===== config.mk =====
export PLATFORM = ihp-sg13g2
export DESIGN_NAME = lp805x_port_mon
export DESIGN_NICKNAME = d
export VERILOG_FILES = /design/src/rtl/lp805x_port_mon.sv
export SDC_FILE = /design/constraint.sdc
export NUM_CORES = 1
export LEC_CHECK = 0
export BUFFER_PORTS_ARGS = -buffer_cell sg13g2_buf_2
export CORE_MARGIN = 20
export CORE_UTILIZATION = 31
export DETAILED_ROUTE_END_ITERATION = 6
export PLACE_DENSITY = 0.46
export REMOVE_ABC_BUFFERS = 1
export SLEW_MARGIN = 20
export SYNTH_ARGS = -nofsm -noshare
export SYNTH_HDL_FRONTEND = slang
export SYNTH_SLANG_ARGS = --single-unit

===== constraint.sdc =====
create_clock -name wb_clk_i -period 1.5 [get_ports wb_clk_i]
set_clock_uncertainty 0.15 [all_clocks]
set_input_delay 0.15 -clock wb_clk_i [delete_from_list [all_inputs] [get_ports wb_clk_i]]
set_output_delay 0.15 -clock wb_clk_i [all_outputs]
set_load 0.03 [all_outputs]

===== src/rtl/lp805x_port_mon.sv =====
// Pass/fail exit-code monitor for self-checking lp805x firmware: glitch-filters
// the core output ports and latches a sticky pass/fail/timeout verdict.
module lp805x_port_mon #(
  parameter int unsigned      WIDTH      = 8,
  parameter int unsigned      CHANNELS   = 1,
  parameter logic [WIDTH-1:0] PASS_CODE  = WIDTH'(127),
  parameter logic [WIDTH-1:0] IDLE_CODE  = WIDTH'(255),
  parameter int unsigned      STABLE_CYC = 2,
  parameter int unsigned      TIMEOUT    = 1000000,
  parameter int unsigned      CNT_W      = 32
) (
  input  logic                      wb_clk_i,
  input  logic                      wb_rst_i,
  input  logic                      en_i,
  input  logic                      clr_i,
  input  logic [CHANNELS*WIDTH-1:0] port_i,
  output logic                      done_o,
  output logic                      pass_o,
  output logic                      fail_o,
  output logic                      timeout_o,
  output logic [WIDTH-1:0]          code_o,
  output logic [1:0]                fail_ch_o,
  output logic [CNT_W-1:0]          cycles_o
);

  localparam int unsigned      CW      = $clog2(STABLE_CYC + 1);
  localparam logic [CW-1:0]    STABLE  = CW'(STABLE_CYC);
  localparam logic [CNT_W-1:0] TO_LAST = CNT_W'(TIMEOUT - 1);

  typedef enum logic [1:0] {S_IDLE, S_RUN, S_DONE} state_t;

  state_t                state_q, state_d;
  logic [WIDTH-1:0]      samp_q [CHANNELS];
  logic [WIDTH-1:0]      samp_d [CHANNELS];
  logic [CW-1:0]         cnt_q  [CHANNELS];
  logic [CW-1:0]         cnt_d  [CHANNELS];
  logic [CHANNELS-1:0]   passed_q, passed_d;
  logic                  done_d, pass_d, fail_d, timeout_d;
  logic [WIDTH-1:0]      code_d;
  logic [1:0]            fail_ch_d;
  logic [CNT_W-1:0]      cycles_d;
  logic [WIDTH-1:0]      cur;
  logic                  changed, qual, fail_hit;

  // Next-state, filter and verdict logic
  always_comb begin
    state_d   = state_q;
    samp_d    = samp_q;
    cnt_d     = cnt_q;
    passed_d  = passed_q;
    done_d    = done_o;
    pass_d    = pass_o;
    fail_d    = fail_o;
    timeout_d = timeout_o;
    code_d    = code_o;
    fail_ch_d = fail_ch_o;
    cycles_d  = cycles_o;
    cur       = '0;
    changed   = 1'b0;
    qual      = 1'b0;
    fail_hit  = 1'b0;

    unique case (state_q)
      S_IDLE: begin
        if (en_i) begin
          state_d  = S_RUN;
          passed_d = '0;
          cycles_d = '0;
          for (int ch = 0; ch < int'(CHANNELS); ch++) cnt_d[ch] = '0;
        end
      end
      S_RUN: begin
        cycles_d = cycles_o + CNT_W'(1);
        for (int ch = 0; ch < int'(CHANNELS); ch++) begin
          cur     = port_i[ch*WIDTH +: WIDTH];
          changed = (cur != samp_q[ch]);
          if (changed) begin
            samp_d[ch] = cur;
            cnt_d[ch]  = CW'(1);
          end else if (cnt_q[ch] != STABLE) begin
            cnt_d[ch] = cnt_q[ch] + CW'(1);
          end
          // Qualify once per stable run: only on the edge the count reaches STABLE
          qual = (cnt_d[ch] == STABLE) && (changed || (cnt_q[ch] != STABLE));
          if (qual && !passed_q[ch] && (cur != IDLE_CODE)) begin
            if (cur == PASS_CODE) begin
              passed_d[ch] = 1'b1;
            end else if (!fail_hit) begin
              fail_hit  = 1'b1;
              code_d    = cur;
              fail_ch_d = 2'(ch);
            end
          end
        end
        if (fail_hit) begin
          state_d = S_DONE;
          done_d  = 1'b1;
          fail_d  = 1'b1;
        end else if (&passed_d) begin
          state_d = S_DONE;
          done_d  = 1'b1;
          pass_d  = 1'b1;
        end else if ((TIMEOUT != 0) && (cycles_o == TO_LAST)) begin
          state_d   = S_DONE;
          done_d    = 1'b1;
          timeout_d = 1'b1;
        end
      end
      S_DONE: ;
      default: state_d = S_IDLE;
    endcase

    // Leaving to IDLE clears every reported value
    if (clr_i || ((state_q == S_RUN) && !en_i)) begin
      state_d   = S_IDLE;
      done_d    = 1'b0;
      pass_d    = 1'b0;
      fail_d    = 1'b0;
      timeout_d = 1'b0;
      code_d    = '0;
      fail_ch_d = '0;
      cycles_d  = '0;
    end
  end

  always_ff @(posedge wb_clk_i or negedge wb_rst_i) begin
    if (!wb_rst_i) begin
      state_q   <= S_IDLE;
      for (int ch = 0; ch < int'(CHANNELS); ch++) begin
        samp_q[ch] <= '0;
        cnt_q[ch]  <= '0;
      end
      passed_q  <= '0;
      done_o    <= 1'b0;
      pass_o    <= 1'b0;
      fail_o    <= 1'b0;
      timeout_o <= 1'b0;
      code_o    <= '0;
      fail_ch_o <= '0;
      cycles_o  <= '0;
    end else begin
      state_q   <= state_d;
      samp_q    <= samp_d;
      cnt_q     <= cnt_d;
      passed_q  <= passed_d;
      done_o    <= done_d;
      pass_o    <= pass_d;
      fail_o    <= fail_d;
      timeout_o <= timeout_d;
      code_o    <= code_d;
      fail_ch_o <= fail_ch_d;
      cycles_o  <= cycles_d;
    end
  end

endmodule


* Yosys cells after proc, flatten, opt, wreduce, memory -nomap -nowiden
Cells that the tools add are included.
** Operators by class
- Equal/unequal tests :: 15
- Multiplexer cells :: 46
- Add/sub/neg operators :: 2
- Reductions and logical operators :: 26
** Operators by type and width (number)
- 32-bit 2-to-1 mux :: 2
- 32-bit one-hot mux with 2 select lines :: 1
- 32-bit by 1-bit adder with 32-bit output, second input constant :: 1
- 32-bit by 20-bit equality test with 1-bit output, second input constant :: 1
- 8-bit 2-to-1 mux :: 4
- 2-bit 2-to-1 mux :: 13
- 1-bit 2-to-1 mux :: 23
- 2-bit nonzero test :: 6
- 2-bit AND reduction :: 5
- 3-bit AND reduction :: 3
- 8-bit by 7-bit equality test with 1-bit output, second input constant :: 1
- 8-bit inequality test :: 1
- 8-bit inequality test, second input constant :: 1
- 2-bit by 1-bit inequality test with 1-bit output, second input constant :: 3
- 2-bit inequality test, second input constant :: 3
- 2-bit one-hot mux with 3 select lines :: 1
- 5-bit by 4-bit inequality test with 1-bit output, second input constant :: 1
- 2-bit equality test, second input constant :: 2
- 1-bit logical AND :: 4
- 2-bit one-hot mux with 2 select lines :: 1
- 4-bit AND reduction :: 1
- 4-bit nonzero test :: 1
- 3-bit inequality test, second input constant :: 1
- 3-bit nonzero test :: 1
- other kinds (6) :: 8
** Word-level totals
- Input port bits :: 12
- Output and inout port bits :: 46
- Register bits after elaboration :: 59
- Word-level logic and storage cells :: 100

* Logic depth before layout (Yosys ltp)
Gate-level depths: netlist of the first run.
- Depth after elaboration :: 14
- Mapped depth :: 7
- Mapped depth without buffers :: 6

* Worst setup path after synthesis of the first run
OpenSTA, ideal clock, no wires.
- Kind :: register to register
- Start :: reg cycles_o[10]
- End :: reg cycles_o[29]
- Stages on the path, launching flop included :: 7
- Period minus slack after synthesis :: 1.523 ns
- Data required time :: 1.231 ns
- Slack :: -0.023 ns
- Data arrival time :: 1.254 ns
- Path buffers :: 0
- Setup time :: 0.119 ns
- Path through :: dfrbpq_1 > and4_1 > and4_1 > nand4_1 > or2_1 > a21o_1 > a21o_1
** Between the ends
- Word-level cells in the longest chain between the ends :: 3
** Ends and longest elaborated chain
- start: declaration :: line 23 : output logic [CNT_W-1:0] cycles_o
- start signal: assignment :: line 152 : cycles_o <= cycles_d;
- 32-bit by 1-bit adder with 32-bit output :: line 73 : cycles_d = cycles_o + CNT_W'(1);
- 32-bit one-hot mux with 2 select lines :: line 63 : unique case (state_q)
- 32-bit 2-to-1 mux :: line 114 : if (clr_i || ((state_q == S_RUN) && !en_i)) begin
No other way between the ends.
A chain may end at the register's enable or synchronous reset.

* Worst setup path in the final report of the first run
- Start :: reg cycles_o[13]
- End :: reg cycles_o[27]
The elaborated chain is that of the path after synthesis.

==> impl_metrics.ini, run 1 <==
[run_status]
status = finished with violations
violations = fanout limit

[synthesis]
synth_top_area_share = 0.517
postSynthCellCount = 305
synth.largest_area_cell = dfrbpq_1
ys_seq_elements = 57
synth.distinct_cells = 34
yosys_warnings = 1
seq_area_frac_synth = 0.517
yosys-top-cells-area = dfrbpq_1, mux2_1, o21ai_1
synthesis.area_um2 = 5400
syn_avg_cell_area_um2 = 17.7

[setup_path]
cp_max_fo = 4
cp-end-kind = register
crit_start = cycles_o[13]
crit_arrival_ps = 1490
reg2reg_depth = 6
cp-endpoint = cycles_o[27]
r2r-start = cycles_o[13]
regToRegEndpoint = cycles_o[27]
crit_type = register to register
startpoint_type = register
required_ps = 1560
r2r_slack_ps = 70

[layout]
fin_nets = 467
syn2layout_area_growth_pct = 31.9
final_util = 0.421
mostFrequentLayoutCells = buf_2, buf_1, dfrbpq_1
drive_gt1_frac = 0.239
final_common_cell = buf_2
n_antenna_cell = 0

[global_routing]
grt.total_usage = 0.0564
grt_overflow = 0
grt_pass1_vias = 2826
grt_first_pass_wirelength_um = 18400
grt_max_degree = 17
antenna_found_initial = 0

[floorplanning]
start_util = 0.319
die_area_um2 = 29600
rows = 34
tap_cells = 0
core_area_um2 = 16900
pin_count = 58
die_h_um = 172
die_w_um = 172

[timing]
maxSlewHeadroom = 0.890
fmax_mhz = 700
tightest_slew_ps = 275
finalCriticalPeriod_ps = 1430
drv_slew = 0
setup_viol = 0
min_period_over_period = 0.952
drv_fanout = 1
timing_hold_violations_final = 0
layout_setup_ws_ps = 72.4

[cts]
cts_root_buf = buf_4
cts_buffers = 17
htreeDepth = 4
tritoncts = done
path_clk_slew_ps = 30
clockBufferDepth = 2
clock-sinks = 57
insertion_delay_ps = 330

[worst_hold_path]
min-delay-path-class = register to register

[power_and_ir_drop]
power_leakage_nw = 650
power_density_nw_per_um2 = 537
peakVddDrop_uv = 4360

[placement]
place_congestion = 0.495
place_ws_ps = 24.6
port_buffers = 55
dp_hpwl_um = 8970

[drt]
vias = 2650
routed_wirelength_um = 11700
vias_per_cell = 5.76
wl_per_cell_um = 25.5
first_iter_violations = 133
drt_first_pass_iters = 4
remaining_drc_errors = 0
ant_nets = 0

[job]
cap_violations = 0
-- worst min path at each step --
stage	start	to	slack (ps)	cells after the start
6_report	timeout_o	timeout_o	130	2
5_1_grt	timeout_o	timeout_o	160	2
4_1_cts	timeout_o	timeout_o	140	2
3_5_place_dp	timeout_o	timeout_o	130	2
3_3_place_gp	timeout_o	timeout_o	130	2
2_1_floorplan	wb_rst_i	cnt_q[0]	100	0
-- what timing repair did --
action,CTS,global route
gates resized for setup,0,19
endpoints found under the setup margin,0,29
setup buffers,0,12
hold buffers,12,0
hold endpoints to repair,25,0
-- critical path, stage by stage (launching register included) --
cell and delay, ps:
dfrbpq_2 200, and3_2 180, nand2_2 80, nor3_2 180
nand4_1 250, mux2_1 180, a21o_1 100
-- logic make-up after synthesis --
logic type	count (synthesis)	share of synthesized area
compound gates	49	0.0904
xor+xnor	23	0.0619
simple gates	142	0.249
buf+inv	15	0.0192
other cells	1	0.00134
mux	18	0.0605
flops	57	0.517
-- Yosys cell counts, drive strengths merged --
cell and number:
nand2b 4, a21o 10, nor2 27, nor2b 6, a21oi 12, nor3 10
inv 5, and2 19, dfrbpq 57, nor4 10, and4 4, xnor2 14
or3 1, or2 5, mux2 18, tielo 1, a22oi 1, nand3 15
nand3b 1, and3 4, xor2 9, nand4 12, o21ai 26, buf 10
nand2 23, or4 1
-- layer usage --
layer	track usage	routed length [µm]	share of wire
Metal4	0	148	0.013
Metal5	0	0	0
Metal3	0.0934	5330	0.45
Metal2	0.137	6260	0.53
-- area by class of cell --
cell class,count,area [µm²]
inverters,5,27.2
multi-input cells,232,2530
clock inverters,7,38.1
fillers,1064,9790
clock buffers,17,392
flip-flops and latches,57,2800
repair buffers,140,1320
tie cells,2,14.5
-- flip-flops by register name, summed over array words and instances (netlist names) --
name	count
pass_o	1
code_o	8
passed_q	1
state_q	2
done_o	1
timeout_o	1
fail_o	1
samp_q	8
cnt_q	2
cycles_o	32
-- power breakdown --
group / internal (mW) / switching, mW
logic: 0.161 / 0.158
clock network: 0.816 / 0.474
registers: 2.17 / 0.0367
total: 3.15 / 0.668
-- metrics by stage --
stage               power, mW  hold WS, ps  instance area [µm²]  TNS (ps)  cells
floorplan                2.40         97.0                 5330     -1300    296
global placement         2.53          128                 6340         0    414
detailed placement       2.53          131                 6340         0    414
CTS                      3.85          141                 6970         0    450
global route             3.96          162                 7120     -26.8    460
finish                   3.82          135                 7120         0    460
No activity file was read; power rests on OpenSTA's default activity.
==> run 2, diff against run 1 <==
==> constraint.sdc (replaced) <==
create_clock -name wb_clk_i -period 1.6 [get_ports wb_clk_i]
set_clock_uncertainty 0.15 [all_clocks]
set_input_delay 0.16 -clock wb_clk_i [delete_from_list [all_inputs] [get_ports wb_clk_i]]
set_output_delay 0.16 -clock wb_clk_i [all_outputs]
set_load 0.03 [all_outputs]
==> run 2 against run 1 <==
Against the previous run: the run still ends with fanout limit unresolved; largest cell class unchanged; die area is the same; global-route usage is essentially flat; worst setup slack is essentially flat; count of clock-buffer cells in the layout is the same; sequential share of layout area grew 1.0 points.
==> impl_metrics.ini, run 2 (synthesized netlist as in run 1, its figures left out) <==
[timing]
finalCriticalPeriod_ps = 1530
drv_slew = 0
fin_worst_hold_slack_ps = 27.2
fmax_mhz = 655
min_period_over_period = 0.955
setup_viol = 0
drv_fanout = 1
layout_setup_ws_ps = 72.3
maxSlewHeadroom = 0.873
timing_hold_violations_final = 0
tightest_slew_ps = 319

[global_routing]
grt_first_pass_wirelength_um = 18300
grt_max_degree = 17
antenna_found_initial = 0
grt_overflow = 0
grt_pass1_vias = 2815
grt.total_usage = 0.0560

[setup_path]
cp_max_fo = 5
crit_arrival_ps = 1590
startpoint_type = register
crit_type = register to register
r2r-start = cycles_o[19]
cp-end-kind = register
required_ps = 1670
crit_start = cycles_o[19]

[run_status]
violations = fanout limit
status = finished with violations

[placement]
port_buffers = 55
place_congestion = 0.491
dp_hpwl_um = 8960
place_ws_ps = 40.8
dpl_cell_area_um2 = 6270
dp_cells = 406

[drt]
ant_nets = 0
remaining_drc_errors = 0
routed_wirelength_um = 11500
drt_first_pass_iters = 4
vias_per_cell = 5.82
first_iter_violations = 85
vias = 2589
wl_per_cell_um = 25.9

[floorplanning]
pin_count = 58
die_w_um = 172
die_h_um = 172
core_area_um2 = 16900
die_area_um2 = 29600
tap_cells = 0
start_util = 0.319
rows = 34

[power_and_ir_drop]
power_density_nw_per_um2 = 515
peakVddDrop_uv = 6790
power_leakage_nw = 658
p_int_mw = 2.95
finalPower_mw = 3.57
seqPwrFrac = 0.580
switching_share = 0.174
p_comb_frac = 0.083
p_sw_uw = 622
clkPwrFrac = 0.337

[layout]
drive_gt1_frac = 0.222
syn2layout_area_growth_pct = 28.4
mostFrequentLayoutCells = buf_2, dfrbpq_1, buf_1
design_area_um2 = 6930
fin_nets = 452
top_register = cycles_o
finalNonFillerCells = 445
top_regs = cycles_o (32), code_o (8), samp_q (8)
n_antenna_cell = 0
final_common_cell = buf_2
largest_reg_flops = 32

[worst_hold_path]
min-delay-path-class = primary input to asynchronous set/reset pin

[cts]
clockBufferDepth = 2
cts_root_buf = buf_4
path_clk_slew_ps = 40
cts_buffers = 17
htreeDepth = 4
tritoncts = done
insertion_delay_ps = 330
clock-sinks = 57

[job]
cap_violations = 0
==> run 2: layout make-up <==
class	instances	area (µm²)
inverter	5	27.2
clock inverter	7	38.1
sequential	57	2800
multi-input combinational	232	2500
timing repair buffer	125	1160
clock buffer	17	392
tie	2	14.5
fill	1074	9970
==> run 2: critical path, stage by stage (launching register included) <==
cell      delay, ps
dfrbpq_1        230
and4_2          220
and3_2          190
nand4_1         200
or2_1           190
a21o_1          130
a21o_1          110
==> run 2: through the flow <==
stage	utilization	TNS, ps
2_1_floorplan	-	-54.0
3_3_place_gp	0.371	0
3_5_place_dp	0.371	0
4_1_cts	0.407	0
5_1_grt	0.410	-6.53
6_report	0.410	0
==> run 2: final timing paths <==
| kind | slack, ps | cells after the start | end |
|---|---|---|---|
| worst max-delay path | 70 | 6 | cycles_o[29] |
| worst min-delay path | 30 | 2 | cycles_o[23] |
| worst max register to register | 70 | 6 | cycles_o[29] |
| worst min register to register | 140 | 2 | done_o |
| max in group asynchronous | 940 | 3 | cycles_o[11] |
| min in group wb_clk_i | 140 | 2 | done_o |
==> run 2: metal layers <==
metal / global-route usage / wire, µm / vias up
Metal4: 0 / 34 / 0
Metal1: - / - / 1396
Metal2: 0.138 / 6390 / 1181
Metal3: 0.0911 / 5110 / 12
Metal5: 0 / 0 / -
==> run 2: timing repair <==
action                     in CTS  in global routing
gates resized for setup         0                  4
hold buffers                   11                  0
setup buffers                   0                  4
setup endpoints to repair       0                  7
hold endpoints to repair       21                  0
==> run 2: power groups by stage <==
stage | combinational, mW | clock, mW | sequential [mW]
after floorplan | 0.160 | 0 | 2.09
after global placement | 0.281 | 0 | 2.09
after detailed placement | 0.279 | 0 | 2.09
after CTS | 0.300 | 1.23 | 2.07
after global routing | 0.326 | 1.29 | 2.08
final | 0.296 | 1.20 | 2.07
